[config.mk]
export PLATFORM = ihp-sg13g2
export DESIGN_NAME = rca_spare_analyzer
export DESIGN_NICKNAME = d
export VERILOG_FILES = /design/src/rtl/rca_spare_analyzer.sv
export SDC_FILE = /design/constraint.sdc
export NUM_CORES = 1
export LEC_CHECK = 0
export BUFFER_PORTS_ARGS = -buffer_cell sg13g2_buf_2
export CORE_MARGIN = 25
export CORE_UTILIZATION = 50
export CTS_BUF_LIST = sg13g2_buf_2
export CTS_CLUSTER_DIAMETER = 120
export DETAILED_ROUTE_END_ITERATION = 7
export GPL_TIMING_DRIVEN = 0
export PLACE_DENSITY = 0.75
export REMOVE_ABC_BUFFERS = 1
export SYNTH_ARGS = -nofsm -noshare
export SYNTH_HDL_FRONTEND = slang
export SYNTH_SLANG_ARGS = --single-unit
[constraint.sdc]
create_clock -name clk -period 1.7 [get_ports clk]
set_input_delay 0.51 -clock clk [delete_from_list [all_inputs] [get_ports clk]]
set_output_delay 0.51 -clock clk [all_outputs]
set_load 0.02 [all_outputs]
[src/rtl/rca_spare_analyzer.sv]
// Built-in self-test analyzer for a ripple-carry adder with one spare slice:
// checks observed slice outputs against a golden ripple, then picks a shift-repair map.
module rca_spare_analyzer #(
  parameter int N_SLICE = 5,
  parameter int IDLE_TO = 63
) (
  input  logic               clk,
  input  logic               init,
  input  logic               start,
  input  logic [N_SLICE-1:0] pat_a,
  input  logic [N_SLICE-1:0] pat_b,
  input  logic               pat_c,
  input  logic               pat_valid,
  input  logic               pat_last,
  input  logic [N_SLICE-1:0] sf,
  input  logic [N_SLICE-1:0] cf,
  output logic               test,
  output logic               busy,
  output logic               done,
  output logic [N_SLICE-1:0] fault_map,
  output logic [N_SLICE-2:0] shift_sel,
  output logic               spare_bad,
  output logic               uncorr,
  output logic [5:0]         pat_cnt,
  output logic [1:0]         dbg_state
);

  localparam int IW = $clog2(IDLE_TO + 1);

  // Pattern handshake: there is no ready; a pattern is consumed on every
  // rising edge where pat_valid is high while the block is in SWEEP.
  typedef enum logic [1:0] {
    S_IDLE  = 2'd0,
    S_SWEEP = 2'd1,
    S_EVAL  = 2'd2,
    S_DONE  = 2'd3
  } state_t;

  state_t             r_state;
  logic [N_SLICE-1:0] r_fault_map;
  logic [N_SLICE-2:0] r_shift_sel;
  logic               r_spare_bad;
  logic               r_uncorr;
  logic [5:0]         r_pat_cnt;
  logic [IW-1:0]      r_idle;
  logic               r_test;
  logic               r_busy;
  logic               r_done;

  logic [N_SLICE-1:0] w_gs;
  logic [N_SLICE-1:0] w_gc;
  logic [N_SLICE-1:0] w_mm;
  logic [N_SLICE-1:0] w_first;
  logic [N_SLICE-2:0] w_shift;
  logic               w_multi;

  always_comb begin
    logic v_cy;
    logic v_co;
    v_cy = pat_c;
    w_gs = '0;
    w_gc = '0;
    for (int i = 0; i < N_SLICE; i++) begin
      v_co    = (pat_a[i] & pat_b[i]) | (pat_a[i] & v_cy) | (pat_b[i] & v_cy);
      w_gs[i] = pat_a[i] ^ pat_b[i] ^ v_cy;
      w_gc[i] = v_co;
      v_cy    = v_co;
    end
  end

  // Only the lowest mismatching slice is blamed; higher slices may just be
  // rippling a bad carry from below.
  always_comb begin
    logic v_found;
    w_mm    = (sf ^ w_gs) | (cf ^ w_gc);
    w_first = '0;
    v_found = 1'b0;
    for (int i = 0; i < N_SLICE; i++) begin
      if (w_mm[i] && !v_found) begin
        w_first[i] = 1'b1;
        v_found    = 1'b1;
      end
    end
  end

  // A single primary fault at k shifts every logical bit j>=k up by one slice.
  always_comb begin
    int   v_ones;
    logic v_or;
    v_ones  = 0;
    v_or    = 1'b0;
    w_shift = '0;
    for (int i = 0; i < N_SLICE; i++) begin
      if (r_fault_map[i]) v_ones = v_ones + 1;
    end
    for (int j = 0; j < N_SLICE - 1; j++) begin
      v_or       = v_or | r_fault_map[j];
      w_shift[j] = v_or;
    end
    w_multi = (v_ones > 1);
  end

  always_ff @(posedge clk or posedge init) begin
    if (init) begin
      r_state     <= S_IDLE;
      r_fault_map <= '0;
      r_shift_sel <= '0;
      r_spare_bad <= 1'b0;
      r_uncorr    <= 1'b0;
      r_pat_cnt   <= '0;
      r_idle      <= '0;
      r_test      <= 1'b0;
      r_busy      <= 1'b0;
      r_done      <= 1'b0;
    end else begin
      case (r_state)
        S_IDLE, S_DONE: begin
          if (start) begin
            r_state     <= S_SWEEP;
            r_fault_map <= '0;
            r_shift_sel <= '0;
            r_spare_bad <= 1'b0;
            r_uncorr    <= 1'b0;
            r_pat_cnt   <= '0;
            r_idle      <= '0;
            r_test      <= 1'b1;
            r_busy      <= 1'b1;
            r_done      <= 1'b0;
          end
        end
        S_SWEEP: begin
          if (r_idle == IW'(IDLE_TO)) begin
            r_state  <= S_EVAL;
            r_uncorr <= 1'b1;
            r_test   <= 1'b0;
          end else if (pat_valid) begin
            r_fault_map <= r_fault_map | w_first;
            r_idle      <= '0;
            if (r_pat_cnt != 6'd63) r_pat_cnt <= r_pat_cnt + 6'd1;
            if (pat_last) begin
              r_state <= S_EVAL;
              r_test  <= 1'b0;
            end
          end else begin
            r_idle <= r_idle + IW'(1);
          end
        end
        S_EVAL: begin
          r_state <= S_DONE;
          r_busy  <= 1'b0;
          r_done  <= 1'b1;
          if (w_multi) begin
            r_uncorr    <= 1'b1;
            r_shift_sel <= '0;
          end else if (r_fault_map[N_SLICE-1]) begin
            r_spare_bad <= 1'b1;
            r_shift_sel <= '0;
          end else begin
            r_shift_sel <= w_shift;
          end
        end
        default: r_state <= S_IDLE;
      endcase
    end
  end

  assign test      = r_test;
  assign busy      = r_busy;
  assign done      = r_done;
  assign fault_map = r_fault_map;
  assign shift_sel = r_shift_sel;
  assign spare_bad = r_spare_bad;
  assign uncorr    = r_uncorr;
  assign pat_cnt   = r_pat_cnt;
  assign dbg_state = r_state;

endmodule

[ihp-sg13g2_excerpts/config.mk]
# From ihp-sg13g2/config.mk (excerpt)
# The design's config.mk overrides what is set with ?=.
export DONT_USE_CELLS += \
sg13g2_lgcp_1 \
sg13g2_sighold \
sg13g2_slgcp_1 \
sg13g2_dfrbp_2
export MIN_ROUTING_LAYER    ?= Metal2
export MAX_ROUTING_LAYER    ?= Metal5
[ihp-sg13g2_excerpts/tech.lef]
# From ihp-sg13g2/lef/sg13g2_tech.lef (excerpt)
LAYER Metal2
  TYPE ROUTING ;
  DIRECTION VERTICAL ;
  PITCH 0.48 ;
  WIDTH 0.20 ;
END Metal2
LAYER Metal3
  TYPE ROUTING ;
  DIRECTION HORIZONTAL ;
  PITCH 0.42 ;
  WIDTH 0.20 ;
END Metal3
LAYER Metal4
  TYPE ROUTING ;
  DIRECTION VERTICAL ;
  PITCH 0.48 ;
  WIDTH 0.20 ;
END Metal4
LAYER Metal5
  TYPE ROUTING ;
  DIRECTION HORIZONTAL ;
  PITCH 0.42 ;
  WIDTH 0.20 ;
END Metal5
# From ihp-sg13g2/lef/sg13g2_stdcell.lef (excerpt)
SITE CoreSite
  CLASS CORE ;
  SIZE 0.48 BY 3.78 ;
END CoreSite
[ihp-sg13g2_excerpts/setRC.tcl]
# From ihp-sg13g2/setRC.tcl (excerpt)
# kohm/um and pF/um, for estimates until the routed wires are extracted.
set_layer_rc -layer Metal2 -resistance 2.53519E-03 -capacitance 1.69121E-04
set_layer_rc -layer Metal3 -resistance 1.54329E-03 -capacitance 1.82832E-04
set_layer_rc -layer Metal4 -resistance 6.31424E-04 -capacitance 1.66454E-04
set_layer_rc -layer Metal5 -resistance 6.84051E-04 -capacitance 8.57431E-05
set_wire_rc -signal -resistance 2.07259E-03 -capacitance 1.73072E-04
set_wire_rc -clock -resistance 2.48603E-03 -capacitance 1.44812E-04
[ihp-sg13g2_excerpts/cells.lib]
/* Parts of the Liberty data used for synthesis and timing (excerpt, values as in the source). It
   holds, for a selection of cell families, the type with the most instances after synthesis (run
   1). It also covers part of the worst setup path after synthesis (run 1). Some of that path's arcs
   have their delay table, with only the index points near the path's slews and loads. Where several
   tables fit an arc's edges, the slowest sets its delay; tables that set no delay on this path are
   left out. Other cells, attributes and tables are omitted. */
/* ihp-sg13g2/lib/sg13g2_stdcell_typ_1p20V_25C.lib */
library (sg13g2_stdcell_typ_1p20V_25C) {
  delay_model : table_lookup;
  capacitive_load_unit (1,pf);
  leakage_power_unit : "1pW";
  time_unit : "1ns";
  voltage_unit : "1V";
  nom_temperature : 25;
  nom_voltage : 1.2;
  operating_conditions (sg13g2_stdcell_typ_1p20V_25C) {
    process : 1;
    temperature : 25;
    voltage : 1.2;
  }
  lu_table_template (TIMING_DELAY_7x7ds1) {
    variable_1 : input_net_transition;
    variable_2 : total_output_net_capacitance;
  }
  cell (sg13g2_a221oi_1) {
    area : 14.5152;
    pin (Y) {
      direction : "output";
      function : "!((A1*A2)+(B1*B2)+C1)";
      timing () {
        related_pin : "A2";
        timing_sense : negative_unate;
        timing_type : combinational;
        when : "(A1 * B1 * !B2 * !C1)";
        cell_rise (TIMING_DELAY_7x7ds1) {
          index_1 ("0.0186, 0.0966, 0.174");
          index_2 ("0.001, 0.0234");
          values ( \
            "0.118621, 0.318279", \
            "0.148888, 0.349803", \
            "0.16945, 0.373222" \
          );
        }
      }
      timing () {
        related_pin : "B2";
        timing_sense : negative_unate;
        timing_type : combinational;
        when : "(A1 * !A2 * B1 * !C1)";
        cell_rise (TIMING_DELAY_7x7ds1) {
          index_1 ("0.0186, 0.0966, 0.174");
          index_2 ("0.001, 0.0234, 0.039");
          values ( \
            "0.107336, 0.3069, 0.444153", \
            "0.136267, 0.33759, 0.475176", \
            "0.157489, 0.364341, 0.502094" \
          );
        }
      }
    }
    pin (A1) {
      direction : "input";
      capacitance : 0.00296655;
    }
    pin (A2) {
      direction : "input";
      capacitance : 0.00300247;
    }
    pin (B1) {
      direction : "input";
      capacitance : 0.00292453;
    }
    pin (B2) {
      direction : "input";
      capacitance : 0.00302059;
    }
    pin (C1) {
      direction : "input";
      capacitance : 0.0028559;
    }
  }
  cell (sg13g2_and2_1) {
    area : 9.072;
    pin (X) {
      direction : "output";
      function : "(A*B)";
      timing () {
        related_pin : "B";
        timing_sense : positive_unate;
        timing_type : combinational;
        cell_rise (TIMING_DELAY_7x7ds1) {
          index_1 ("0.0966, 0.174, 0.3294, 0.6408");
          index_2 ("0.001, 0.0234");
          values ( \
            "0.101782, 0.171414", \
            "0.12286, 0.19369", \
            "0.153264, 0.226618", \
            "0.194895, 0.275986" \
          );
        }
      }
    }
    pin (A) {
      direction : "input";
      capacitance : 0.00254256;
    }
    pin (B) {
      direction : "input";
      capacitance : 0.00253612;
    }
  }
  cell (sg13g2_and3_1) {
    area : 12.7008;
    pin (X) {
      direction : "output";
      function : "(A*B*C)";
      timing () {
        related_pin : "C";
        timing_sense : positive_unate;
        timing_type : combinational;
        cell_rise (TIMING_DELAY_7x7ds1) {
          index_1 ("0.174, 0.3294, 0.6408");
          index_2 ("0.001, 0.0234");
          values ( \
            "0.152779, 0.230248", \
            "0.18448, 0.264937", \
            "0.230182, 0.31692" \
          );
        }
      }
    }
    pin (A) {
      direction : "input";
      capacitance : 0.00253572;
    }
    pin (B) {
      direction : "input";
      capacitance : 0.00251441;
    }
    pin (C) {
      direction : "input";
      capacitance : 0.00252248;
    }
  }
  cell (sg13g2_dfrbpq_1) {
    area : 48.9888;
    cell_leakage_power : 510.516;
    pin (Q) {
      direction : "output";
      function : "IQ";
    }
    pin (CLK) {
      direction : "input";
      capacitance : 0.00276968;
    }
    pin (D) {
      direction : "input";
      capacitance : 0.00141962;
    }
    pin (RESET_B) {
      direction : "input";
      capacitance : 0.00508666;
    }
    ff (IQ,IQN) {
      clear : "RESET_B'";
      clocked_on : "CLK";
      next_state : "D";
    }
  }
  cell (sg13g2_nand2_1) {
    area : 7.2576;
    cell_leakage_power : 81.2456;
    pin (Y) {
      direction : "output";
      function : "!(A*B)";
    }
    pin (A) {
      direction : "input";
      capacitance : 0.00288593;
    }
    pin (B) {
      direction : "input";
      capacitance : 0.00297812;
    }
  }
  cell (sg13g2_nand4_1) {
    area : 10.8864;
    pin (Y) {
      direction : "output";
      function : "!(A*B*C*D)";
      timing () {
        related_pin : "D";
        timing_sense : negative_unate;
        timing_type : combinational;
        cell_fall (TIMING_DELAY_7x7ds1) {
          index_1 ("0.0186, 0.0966");
          index_2 ("0.001, 0.0234");
          values ( \
            "0.0829563, 0.26089", \
            "0.108794, 0.289985" \
          );
        }
      }
    }
    pin (A) {
      direction : "input";
      capacitance : 0.00287103;
    }
    pin (B) {
      direction : "input";
      capacitance : 0.00301034;
    }
    pin (C) {
      direction : "input";
      capacitance : 0.00302907;
    }
    pin (D) {
      direction : "input";
      capacitance : 0.00299934;
    }
  }
  cell (sg13g2_nor2_1) {
    area : 7.2576;
    cell_leakage_power : 82.9235;
    pin (Y) {
      direction : "output";
      function : "!(A+B)";
    }
    pin (A) {
      direction : "input";
      capacitance : 0.00304068;
    }
    pin (B) {
      direction : "input";
      capacitance : 0.00291906;
    }
  }
  cell (sg13g2_o21ai_1) {
    area : 9.072;
    cell_leakage_power : 126.64;
    pin (Y) {
      direction : "output";
      function : "!((A1+A2)*B1)";
      timing () {
        related_pin : "A1";
        timing_sense : negative_unate;
        timing_type : combinational;
        cell_rise (TIMING_DELAY_7x7ds1) {
          index_1 ("0.0186, 0.0966, 0.174");
          index_2 ("0.001, 0.0234");
          values ( \
            "0.0668415, 0.223627", \
            "0.0953483, 0.256032", \
            "0.113884, 0.283765" \
          );
        }
        cell_fall (TIMING_DELAY_7x7ds1) {
          index_1 ("0.0186, 0.0966, 0.174");
          index_2 ("0.001, 0.0234");
          values ( \
            "0.0463427, 0.141384", \
            "0.0732122, 0.176555", \
            "0.089886, 0.206298" \
          );
        }
      }
    }
    pin (A1) {
      direction : "input";
      capacitance : 0.00337155;
    }
    pin (A2) {
      direction : "input";
      capacitance : 0.0033406;
    }
    pin (B1) {
      direction : "input";
      capacitance : 0.00320963;
    }
  }
}
---- Cells and area after synthesis (run 1), for the excerpt's cell types ----
instances and area
  library cell      count  total area (µm²)
  dfrbpq_1          28     1,371.7
  o21ai_1           27     244.9
  nor2_1            23     166.9
  nand2_1           20     145.2
  nand4_1           10     108.9
  and2_1            8      72.6
  and3_1            3      38.1
  a221oi_1          2      29.0
  other types (22)  107    1,090.3
  all cells         228    3,267.6

---- Worst setup path after synthesis (run 1), arc by arc ----
OpenSTA, ideal clock, no wires.
start of the path
  path type ............................... input to register
  arrival at the input port ............... 0.5100 ns
arc by arc
  library cell  timing arc  transitions   input transition (ns)  output load (pF)  arc delay (ns)
  o21ai_1       A1 -> Y     fall -> rise  0.0000                 0.0144            0.1534
  and3_1        C -> X      rise -> rise  0.1752                 0.0035            0.1616
  o21ai_1       A1 -> Y     rise -> fall  0.0360                 0.0054            0.0716
  a221oi_1      B2 -> Y     fall -> rise  0.0532                 0.0088            0.1902
  and2_1        B -> X      rise -> rise  0.1793                 0.0031            0.1306
  nand4_1       D -> Y      rise -> fall  0.0309                 0.0030            0.1026
  a221oi_1      A2 -> Y     fall -> rise  0.0763                 0.0014            0.1447
at the end point
  data arrival time ....................... 1.4646 ns
  data required time ...................... 1.5619 ns
  slack ................................... 0.0972 ns

==> results of run 1 <==
==> cells in the final DEF, fill, tap and decap left out, types with 7 or more instances in the layout <==
cell type and n:
nand2_1 20, dfrbpq_1 27, nor3_1 8, a21o_1 8, inv_1 14, a21oi_1 15, nor2_1 23, buf_2 53
and2_1 7, o21ai_1 27, nand2b_1 11, nand3_1 12, nand4_1 10
==> per-stage QoR <==
stage	utilization, %	setup TNS (ps)	cell area, um^2	std cells	setup WS, ps
5_1_grt	59.1	0	3760	283	4.64
6_report	59.1	0	3760	283	74.5
3_3_place_gp	57.2	-310	3640	271	-161
3_5_place_dp	58.0	-943	3690	278	-281
4_1_cts	58.9	0	3750	283	33.9
2_1_floorplan	-	0	3210	224	97.2
==> final cells by class <==
class	instances	area, um^2
Inverter	14	76.2
Fill cell	365	2600
Timing Repair Buffer	54	494
Clock buffer	5	45.4
Multi-Input combinational cell	182	1770
Sequential cell	28	1370
==> per-layer routing <==
layer | part of all wire (%) | global-route usage, % | vias to the layer above
Metal1 | - | - | 929
Metal2 | 53 | 11.8 | 713
Metal3 | 46 | 7.93 | 15
Metal4 | 0.78 | 0 | 0
Metal5 | 0 | 0 | -
==> registers in the layout (all words and copies together) (netlist names) <==
register   cells
busy           1
dbg_state      2
done           1
fault_map      5
pat_cnt        6
r_idle         6
shift_sel      4
spare_bad      1
test           1
uncorr         1
==> power groups by stage <==
stage	Clock [W]	Sequential, W	Combinational (W)
2_1_floorplan	0	0.00133	0.000385
4_1_cts	0.000191	0.00125	0.000750
3_3_place_gp	0	0.00126	0.000708
6_report	0.000184	0.00125	0.000753
3_5_place_dp	0	0.00127	0.000733
5_1_grt	0.000216	0.00127	0.000842
==> cell families (layout without fill, tap and decap cells) <==
group / count (synthesis) / count (layout) / share of synthesized area, %
xor gates and xnor gates: 10 / 10 / 4.44
muxes: 1 / 1 / 0.555
AOI/OAI and AO/OA: 58 / 58 / 17.8
and+or+nand+nor: 113 / 113 / 31.2
buffers and inverters: 18 / 73 / 4.00
DFF: 28 / 28 / 42.0
==> critical path, delay by kind of cell <==
family          cells  cell delay, ps
buf+inv             1              90
simple gates        3             430
compound gates      4             670
==> how the worst min path moves through the flow <==
stage	from	to	slack (ps)	depth (start not counted)
final	done	done	300	2
after global routing	shift_sel[0]	shift_sel[0]	320	2
after CTS	shift_sel[2]	shift_sel[2]	300	2
after detailed placement	shift_sel[2]	shift_sel[2]	280	2
after global placement	shift_sel[0]	shift_sel[0]	280	2
after floorplan	r_idle[1]	r_idle[1]	290	1
==> timing repair <==
item	4_1_cts	5_1_grt
pin swaps	0	0
cloned	0	0
setup endpoints to repair	5	2
resized for setup	6	4
hold endpoints to repair	0	0
==> run_results.csv, run 1 <==
group,metric,value,unit
logic_synthesis,synth_warnings,1,
routing,wl_metal4,47,um
timing,hold_slack,297,ps
grt,grt_pass1_vias,1672,
timing,fin_crit,1630,ps
grt,overflow,0,
power_and_ir_drop,p_sw,0.000674,W
die,initial_core_util,51.4,%
critical_path,cp-start-kind,"primary input",
logic_synthesis,yosys.area.top_type,"dfrbpq_1",
timing,maxSlewViolCount,0,
power_and_ir_drop,sequentialPowerShare,57.1,%
critical_path,endpoint_kind,"flip-flop",
logic_synthesis,synthTopCellsByArea,"dfrbpq_1 (42%), o21ai_1 (7.5%), nor2_1 (5.1%)",
die,coreArea,0.00636,mm^2
timing,setup_viol,0,
logic_synthesis,netlist_instances,228,
clock_tree,cts_tree,"built",
critical_path,r2r_cells,10,
job,maxCapViolCount,0,
power_and_ir_drop,worst_ir_drop_vdd,0.00565,V
grt,grt_util_all_layers,4.82,%
logic_synthesis,ys_ff_latch,28,
critical_path,worstSetupPathType,"primary input to flip-flop",
timing,worst_slew_pin_slew,279,ps
power_and_ir_drop,combPwrFrac,34.4,%
clock_tree,post-cts-setup-buffers,0,
finish,nets,311,
power_and_ir_drop,switching_share,30.8,%
timing,drv_fanout,0,
logic_synthesis,yosysSeqAreaShare,42.0,%
timing,max-slew-margin-rel,88.9,%
place,io_buffers,47,
clock_tree,path_clk_slew,70,ps
clock_tree,numCtsBuffers,5,
power_and_ir_drop,power_frac_clock,8.4,%
finish,layout-drive-gt1-share,22.3,%
die,die_area,0.0171,mm^2
logic_synthesis,post-synth-top-area-fraction,42.0,%
power_and_ir_drop,power.density,581,mW/mm^2
clock_tree,postCtsHoldBufs,0,
clock_tree,cts.sinks,28,
power_and_ir_drop,fin_total_pwr,0.00219,W
die,die_x,131,um
clock_tree,cts_root_buf,"buf_2",
logic_synthesis,yosysUniqueCellTypes,30,
timing,hold_viol_final,0,
timing,min_period_over_period,95.6,%
critical_path,rrSetupSlack,110,ps
min_path,hold_class,"flip-flop to flip-flop",
critical_path,crit_arrival,1700,ps
critical_path,worstPathCellList,"buf_2, o21ai_1, and3_1, o21ai_1, a221oi_1, and2_1, nand4_1, a221oi_1",
timing,fmax,615,MHz
die,placement_rows,21,
critical_path,timing.rr.start,"dbg_state[1]",
finish,area_delta_synth_final,15.2,%
finish,diodes,0,
routing,wl_per_cell,21.4,um
clock_tree,cts_buffer_depth,2,
die,nWellTaps,0,
grt,grt_max_degree,9,
place,hpwl,4990,um
logic_synthesis,syn_area_per_cell,14.3,um^2
logic_synthesis,yosysMostFrequentCell,"dfrbpq_1",
routing,vias,1657,
outcome,outcome,"finished clean",
routing,drc,0,
timing,rsz0062_at_grt,"false",
grt,antenna_found_initial,0,
power_and_ir_drop,intPower,0.00151,W
routing,drt_wl_total,6050,um
grt,grt_pass1_wl,9660,um
routing,wl_metal2,3220,um
logic_synthesis,synthTopCellsByCount,"dfrbpq_1 (28), o21ai_1 (27), nor2_1 (23)",
clock_tree,clk_latency,210,ps
die,fp.dieH,131,um
timing,fin_skew,1.75,ps
routing,antenna_left,0,
critical_path,r2r_end,"pat_cnt[3]",
critical_path,critPathSlowestCell,"a221oi_1",
routing,dr.pass1.iters,4,
die,ios,48,
critical_path,cp_max_fo,7,
place,place.gp.congestion,0.498,
routing,vias_per_cell,5.86,
logic_synthesis,netlist_area,0.00327,mm^2
routing,route.metal3.wl,2780,um
critical_path,crit_start,"pat_a[0]",
logic_synthesis,ys.flop_type,"dfrbpq_1",
critical_path,critPathRequiredTime,1780,ps
critical_path,max_stage_delay,220,ps
clock_tree,htree_levels,2,
critical_path,worstSetupEndpoint,"fault_map[4]",
routing,drt_iter0_drc,87,
power_and_ir_drop,p_leak,176,nW
Note: power is estimated with default switching activity, not from simulation.
==> run 2: changes to the inputs <==
--- a/config.mk
+++ b/config.mk
@@ -5,7 +5,8 @@
 export SDC_FILE = /design/constraint.sdc
 export NUM_CORES = 1
 export LEC_CHECK = 0
-export BUFFER_PORTS_ARGS = -buffer_cell sg13g2_buf_2
+export BUFFER_PORTS_ARGS = -buffer_cell sg13g2_buf_4
+export CORE_ASPECT_RATIO = 1.2
 export CORE_MARGIN = 25
 export CORE_UTILIZATION = 50
 export CTS_BUF_LIST = sg13g2_buf_2
==> run 2 against run 1 <==
  * Setup slack gained 41 ps
  * First-iteration DRC count grew 48%
  * Global-route usage grew 0.27 points
  * Register-to-register slack gained 20 ps
  * Final cell count grew 0.71%
  * Non-clock buffer count grew 2
  * Power grew 4.7%
  * Clock power is essentially flat
  * Flip-flop and latch count is the same
  * Wire length grew 5.3%
  * Clock skew grew 8.5 ps
  * Largest cell class unchanged
  * Highest routed layer unchanged
==> run_results.csv, run 2 (synthesis gave the netlist of run 1 again) <==
group,metric,value,unit
place,io_buffers,47,
finish,final_cell_mix,"buf_4 (49), o21ai_1 (27), dfrbpq_1 (27)",
grt,grt_max_degree,9,
routing,drc,0,
grt,grt_pass1_vias,1679,
power_and_ir_drop,worst_ir_drop_vdd,0.00347,V
grt,antenna_found_initial,0,
routing,route.metal3.wl,2780,um
clock_tree,cts.sinks,28,
critical_path,worstSetupEndpoint,"fault_map[4]",
critical_path,timing.rr.start,"dbg_state[0]",
place,post-place-ws,-287,ps
die,fp.dieH,139,um
routing,drt_wl_total,6370,um
routing,dr.pass1.iters,4,
routing,antenna_left,0,
min_path,hold_class,"flip-flop to flip-flop",
critical_path,r2r_end,"pat_cnt[3]",
critical_path,cp-start-kind,"primary input",
clock_tree,clk_latency,210,ps
power_and_ir_drop,power.density,568,mW/mm^2
place,place.gp.congestion,0.503,
finish,layout-drive-gt1-share,22.1,%
critical_path,crit_start,"pat_a[0]",
finish,fillers,351,
die,placement_rows,23,
routing,drt_iter0_drc,129,
routing,wl_metal4,50,um
finish,nets,313,
clock_tree,cts_tree,"built",
die,nWellTaps,0,
power_and_ir_drop,p_leak,165,nW
finish,final_common_cell,"buf_4",
clock_tree,cts_root_buf,"buf_2",
grt,grt_pass1_wl,10100,um
timing,hold_viol_final,0,
power_and_ir_drop,fin_total_pwr,0.00229,W
critical_path,r2r_cells,9,
timing,rsz0062_at_grt,"false",
clock_tree,htree_levels,2,
die,die_area,0.0172,mm^2
clock_tree,postCtsHoldBufs,0,
routing,vias_per_cell,5.89,
clock_tree,path_clk_slew,70,ps
finish,diodes,0,
critical_path,worstSetupPathType,"primary input to flip-flop",
timing,fin_crit,1580,ps
grt,grt_util_all_layers,5.09,%
timing,fin_ws,115,ps
die,die_x,124,um
outcome,outcome,"finished clean",
critical_path,rrSetupSlack,130,ps
timing,min_period_over_period,93.2,%
critical_path,cp_max_fo,7,
timing,drv_fanout,0,
timing,maxSlewViolCount,0,
clock_tree,numCtsBuffers,5,
clock_tree,cts_buffer_depth,2,
routing,wl_per_cell,22.4,um
routing,wl_metal2,3540,um
timing,fmax,631,MHz
finish,area_delta_synth_final,23.4,%
critical_path,crit_arrival,1660,ps
critical_path,endpoint_kind,"flip-flop",
die,ios,48,
die,coreArea,0.00634,mm^2
timing,setup_viol,0,
critical_path,critPathRequiredTime,1770,ps
routing,vias,1678,
place,hpwl,5110,um
die,initial_core_util,51.5,%
timing,max-slew-margin-rel,90.0,%
job,maxCapViolCount,0,
grt,overflow,0,
timing,fin_skew,10.2,ps
timing,worst_slew_pin_slew,251,ps
==> run 2: cell count changes in the layout (fill, tap and decap cells not counted) <==
cell / delta
buf_2: -47
buf_4: +47
buf_1: +2
==> run 2: worst min-delay path by stage <==
stage	startpoint	endpoint	slack (ps)	cells after the start
after floorplan	r_idle[1]	r_idle[1]	290	1
after global placement	shift_sel[2]	shift_sel[2]	280	2
after detailed placement	shift_sel[2]	shift_sel[2]	280	2
after CTS	shift_sel[0]	shift_sel[0]	300	2
after global routing	spare_bad	spare_bad	310	2
final	shift_sel[0]	shift_sel[0]	300	2
==> run 2: area by class of cell <==
type                       instances  area (um^2)  share of cell area [%]
multi-input combinational        182         1770                    44.0
sequential                        28         1370                    34.1
timing repair buffer              56          764                    18.9
inverter                          14         76.2                    1.89
clock buffer                       5         45.4                    1.12
==> run 2: timing repair <==
| action | CTS | global route |
|---|---|---|
| hold endpoints to repair | 0 | 0 |
| resized for setup | 5 | 5 |
| setup buffers | 0 | 2 |
| setup endpoints to repair | 4 | 2 |
==> run 2: critical path, stage by stage <==
cell      delay [ps]
buf_4             70
o21ai_1          200
and3_1           170
o21ai_1           80
a221oi_1         220
and2_1           140
nand4_1          120
a221oi_1         150
==> run 2: power by group <==
group          internal [W]  switching [W]
clock network     0.0000593       0.000123
registers           0.00114       0.000117
logic              0.000398       0.000455
total               0.00160       0.000695
==> run 2: metrics by stage <==
step | instances | instance area [um^2] | hold slack [ps] | utilization (%) | TNS [ps]
after detailed placement | 278 | 3950 | 282 | 62.2 | -923
final | 285 | 4030 | 299 | 63.6 | 0
after global routing | 285 | 4030 | 314 | 63.6 | 0
after CTS | 283 | 4000 | 303 | 63.1 | 0
after floorplan | 224 | 3210 | 294 | - | 0
after global placement | 271 | 3900 | 279 | 61.4 | -284
==> run 2: metal layers <==
layer	share of wire, %	track usage (%)
Metal2	56	12.9
Metal3	44	7.98
Metal4	0.78	0
Metal5	0	0
==> run 3: changes to the inputs <==
--- a/config.mk
+++ b/config.mk
@@ -6,14 +6,16 @@
 export NUM_CORES = 1
 export LEC_CHECK = 0
 export BUFFER_PORTS_ARGS = -buffer_cell sg13g2_buf_4
+export CELL_PAD_IN_SITES_DETAIL_PLACEMENT = 2
+export CELL_PAD_IN_SITES_GLOBAL_PLACEMENT = 2
 export CORE_ASPECT_RATIO = 1.2
 export CORE_MARGIN = 25
-export CORE_UTILIZATION = 50
+export CORE_UTILIZATION = 35
 export CTS_BUF_LIST = sg13g2_buf_2
 export CTS_CLUSTER_DIAMETER = 120
 export DETAILED_ROUTE_END_ITERATION = 7
 export GPL_TIMING_DRIVEN = 0
-export PLACE_DENSITY = 0.75
+export PLACE_DENSITY_LB_ADDON = 0.1
 export REMOVE_ABC_BUFFERS = 1
 export SYNTH_ARGS = -nofsm -noshare
 export SYNTH_HDL_FRONTEND = slang
==> run 3 against run 2 <==
  * Power up 2.4%
  * Critical path depth unchanged
  * Flip-flop and latch count unchanged
  * First-iteration DRC count down 27%
  * Register-to-register slack better by 30 ps
  * Combinational power up 5.3%
  * Wire length up 24%
  * Critical path type unchanged
  * Largest cell class unchanged
==> run_results.csv, run 3 (synthesis gave the netlist of run 1 again) <==
group,metric,value,unit
critical_path,worstPathCellList,"buf_4, a21oi_1, nor3_1, o21ai_1, a21o_1, nand4_1, nand4_1, a221oi_1",
finish,layout-drive-gt1-share,21.5,%
power_and_ir_drop,p_sw,0.000733,W
critical_path,endpoint_kind,"flip-flop",
timing,max-slew-margin-rel,89.0,%
timing,worst_slew_pin_slew,277,ps
routing,drc,0,
die,placement_rows,27,
finish,final_cell_mix,"buf_4 (49), o21ai_1 (27), dfrbpq_1 (26)",
timing,fin_skew,6.36,ps
min_path,hold_class,"flip-flop to flip-flop",
die,die_x,138,um
die,die_area,0.0215,mm^2
timing,min_period_over_period,92.1,%
timing,hold_viol_final,0,
die,ios,48,
grt,grt_pass1_vias,1897,
critical_path,max_stage_delay,260,ps
place,place_area,0.00395,mm^2
routing,wl_per_cell,27.0,um
power_and_ir_drop,intPower,0.00161,W
finish,nets,321,
outcome,outcome,"finished clean",
grt,antenna_found_initial,0,
critical_path,cp_max_fo,7,
timing,hold_slack,300,ps
die,coreArea,0.00892,mm^2
timing,fin_crit,1570,ps
finish,final_common_cell,"buf_4",
routing,vias,1802,
power_and_ir_drop,combPwrFrac,38.3,%
die,fp.dieH,156,um
grt,grt_pass1_wl,12700,um
grt,grt_max_degree,9,
critical_path,cp_num_buf_inv,1,
power_and_ir_drop,fin_total_pwr,0.00235,W
place,hpwl,6420,um
routing,antenna_left,0,
clock_tree,cts.sinks,28,
routing,vias_per_cell,6.15,
die,nWellTaps,0,
routing,drt_iter0_drc,94,
clock_tree,path_clk_slew,80,ps
clock_tree,htree_levels,2,
clock_tree,postCtsHoldBufs,0,
clock_tree,clk_latency,210,ps
finish,fillers,614,
grt,overflow,0,
place,io_buffers,47,
timing,fmax,639,MHz
min_path,hold_start,"shift_sel[1]",
critical_path,timing.rr.start,"dbg_state[1]",
critical_path,crit_family,"compound AO/OA/AOI/OAI gates",
critical_path,cp-start-kind,"primary input",
clock_tree,cts_buffer_depth,2,
power_and_ir_drop,worst_ir_drop_vdd,0.00511,V
die,initial_core_util,36.7,%
timing,setup_viol,0,
finish,diodes,0,
routing,dr.pass1.iters,4,
critical_path,crit_arrival,1640,ps
clock_tree,cts_tree,"built",
finish,area_delta_synth_final,25.5,%
power_and_ir_drop,switching_share,31.2,%
power_and_ir_drop,power.density,572,mW/mm^2
critical_path,crit_top_cell,"nand4_1",
clock_tree,numCtsBuffers,5,
job,maxCapViolCount,0,
power_and_ir_drop,power_frac_clock,8.1,%
critical_path,critPathSlowestCell,"nor3_1",
routing,drt_wl_total,7900,um
timing,maxSlewViolCount,0,
finish,postLayoutCellArea,0.00410,mm^2
clock_tree,cts_root_buf,"buf_2",
critical_path,worstSetupPathType,"primary input to flip-flop",
place,place.gp.congestion,0.493,
critical_path,critPathRequiredTime,1780,ps
critical_path,crit_start,"pat_a[0]",
power_and_ir_drop,p_leak,314,nW
grt,grt_util_all_layers,5.09,%
power_and_ir_drop,sequentialPowerShare,53.7,%
timing,drv_fanout,0,
-- run 3: cell types whose count changed in the layout (fill, tap and decap cells not counted), sizes merged --
cell  change
buf       +8
-- run 3: through the flow --
stage / setup WS, ps / utilization, % / TNS (ps) / std cells
detailed placement: -385 / 44.3 / -1580 / 279
global placement: -151 / 43.7 / -461 / 271
floorplan: 97.2 / - / 0 / 224
CTS: 28.7 / 45.2 / 0 / 285
finish: 134 / 46.0 / 0 / 293
global route: -8.94 / 46.0 / -9.59 / 293
-- run 3: final timing paths --
path	endpoint	slack, ps	cells past startpoint
max	fault_map[4]	130	8
min	shift_sel[1]	300	2
max reg2reg	pat_cnt[2]	160	11
min reg2reg	shift_sel[1]	300	2
max in group asynchronous	dbg_state[1]	780	4
min in group asynchronous	r_idle[1]	780	4
-- run 3: routing by layer --
metal   vias up  part of all wire, %  routed length [um]  global-route usage (%)
Metal1      954                    -                   -                       -
Metal5        -                    0                   0                       0
Metal3       23                   39                3100                    7.17
Metal2      825                   59                4700                    14.1
Metal4        0                  1.3                 104                       0
-- run 3: tightest hold or removal path: stages, from the launching register on --
cell and delay, ps:
dfrbpq_1 200, nand2_1 40, o21ai_1 40
-- run 3: timing repair --
item,CTS,global route
setup buffers,1,8
endpoints found under the hold margin,0,0
setup endpoints to repair,11,3
pin swaps,0,8
resized for setup,9,3
cloned,0,0
-- run 3: layout make-up --
type,instances,area (um^2),share of cell area (%)
flip-flops and latches,28,1380,33.5
multi-input cells,182,1770,43.1
repair buffers,64,836,20.4
inverters,14,76.2,1.86
clock buffers,5,45.4,1.11
-- run 3: power by group through the flow --
stage	clock [W]	combinational, W	sequential (W)
2_1_floorplan	0	0.000385	0.00133
3_3_place_gp	0	0.000808	0.00128
3_5_place_dp	0	0.000850	0.00129
4_1_cts	0.000198	0.000880	0.00127
5_1_grt	0.000221	0.00101	0.00128
6_report	0.000189	0.000898	0.00126
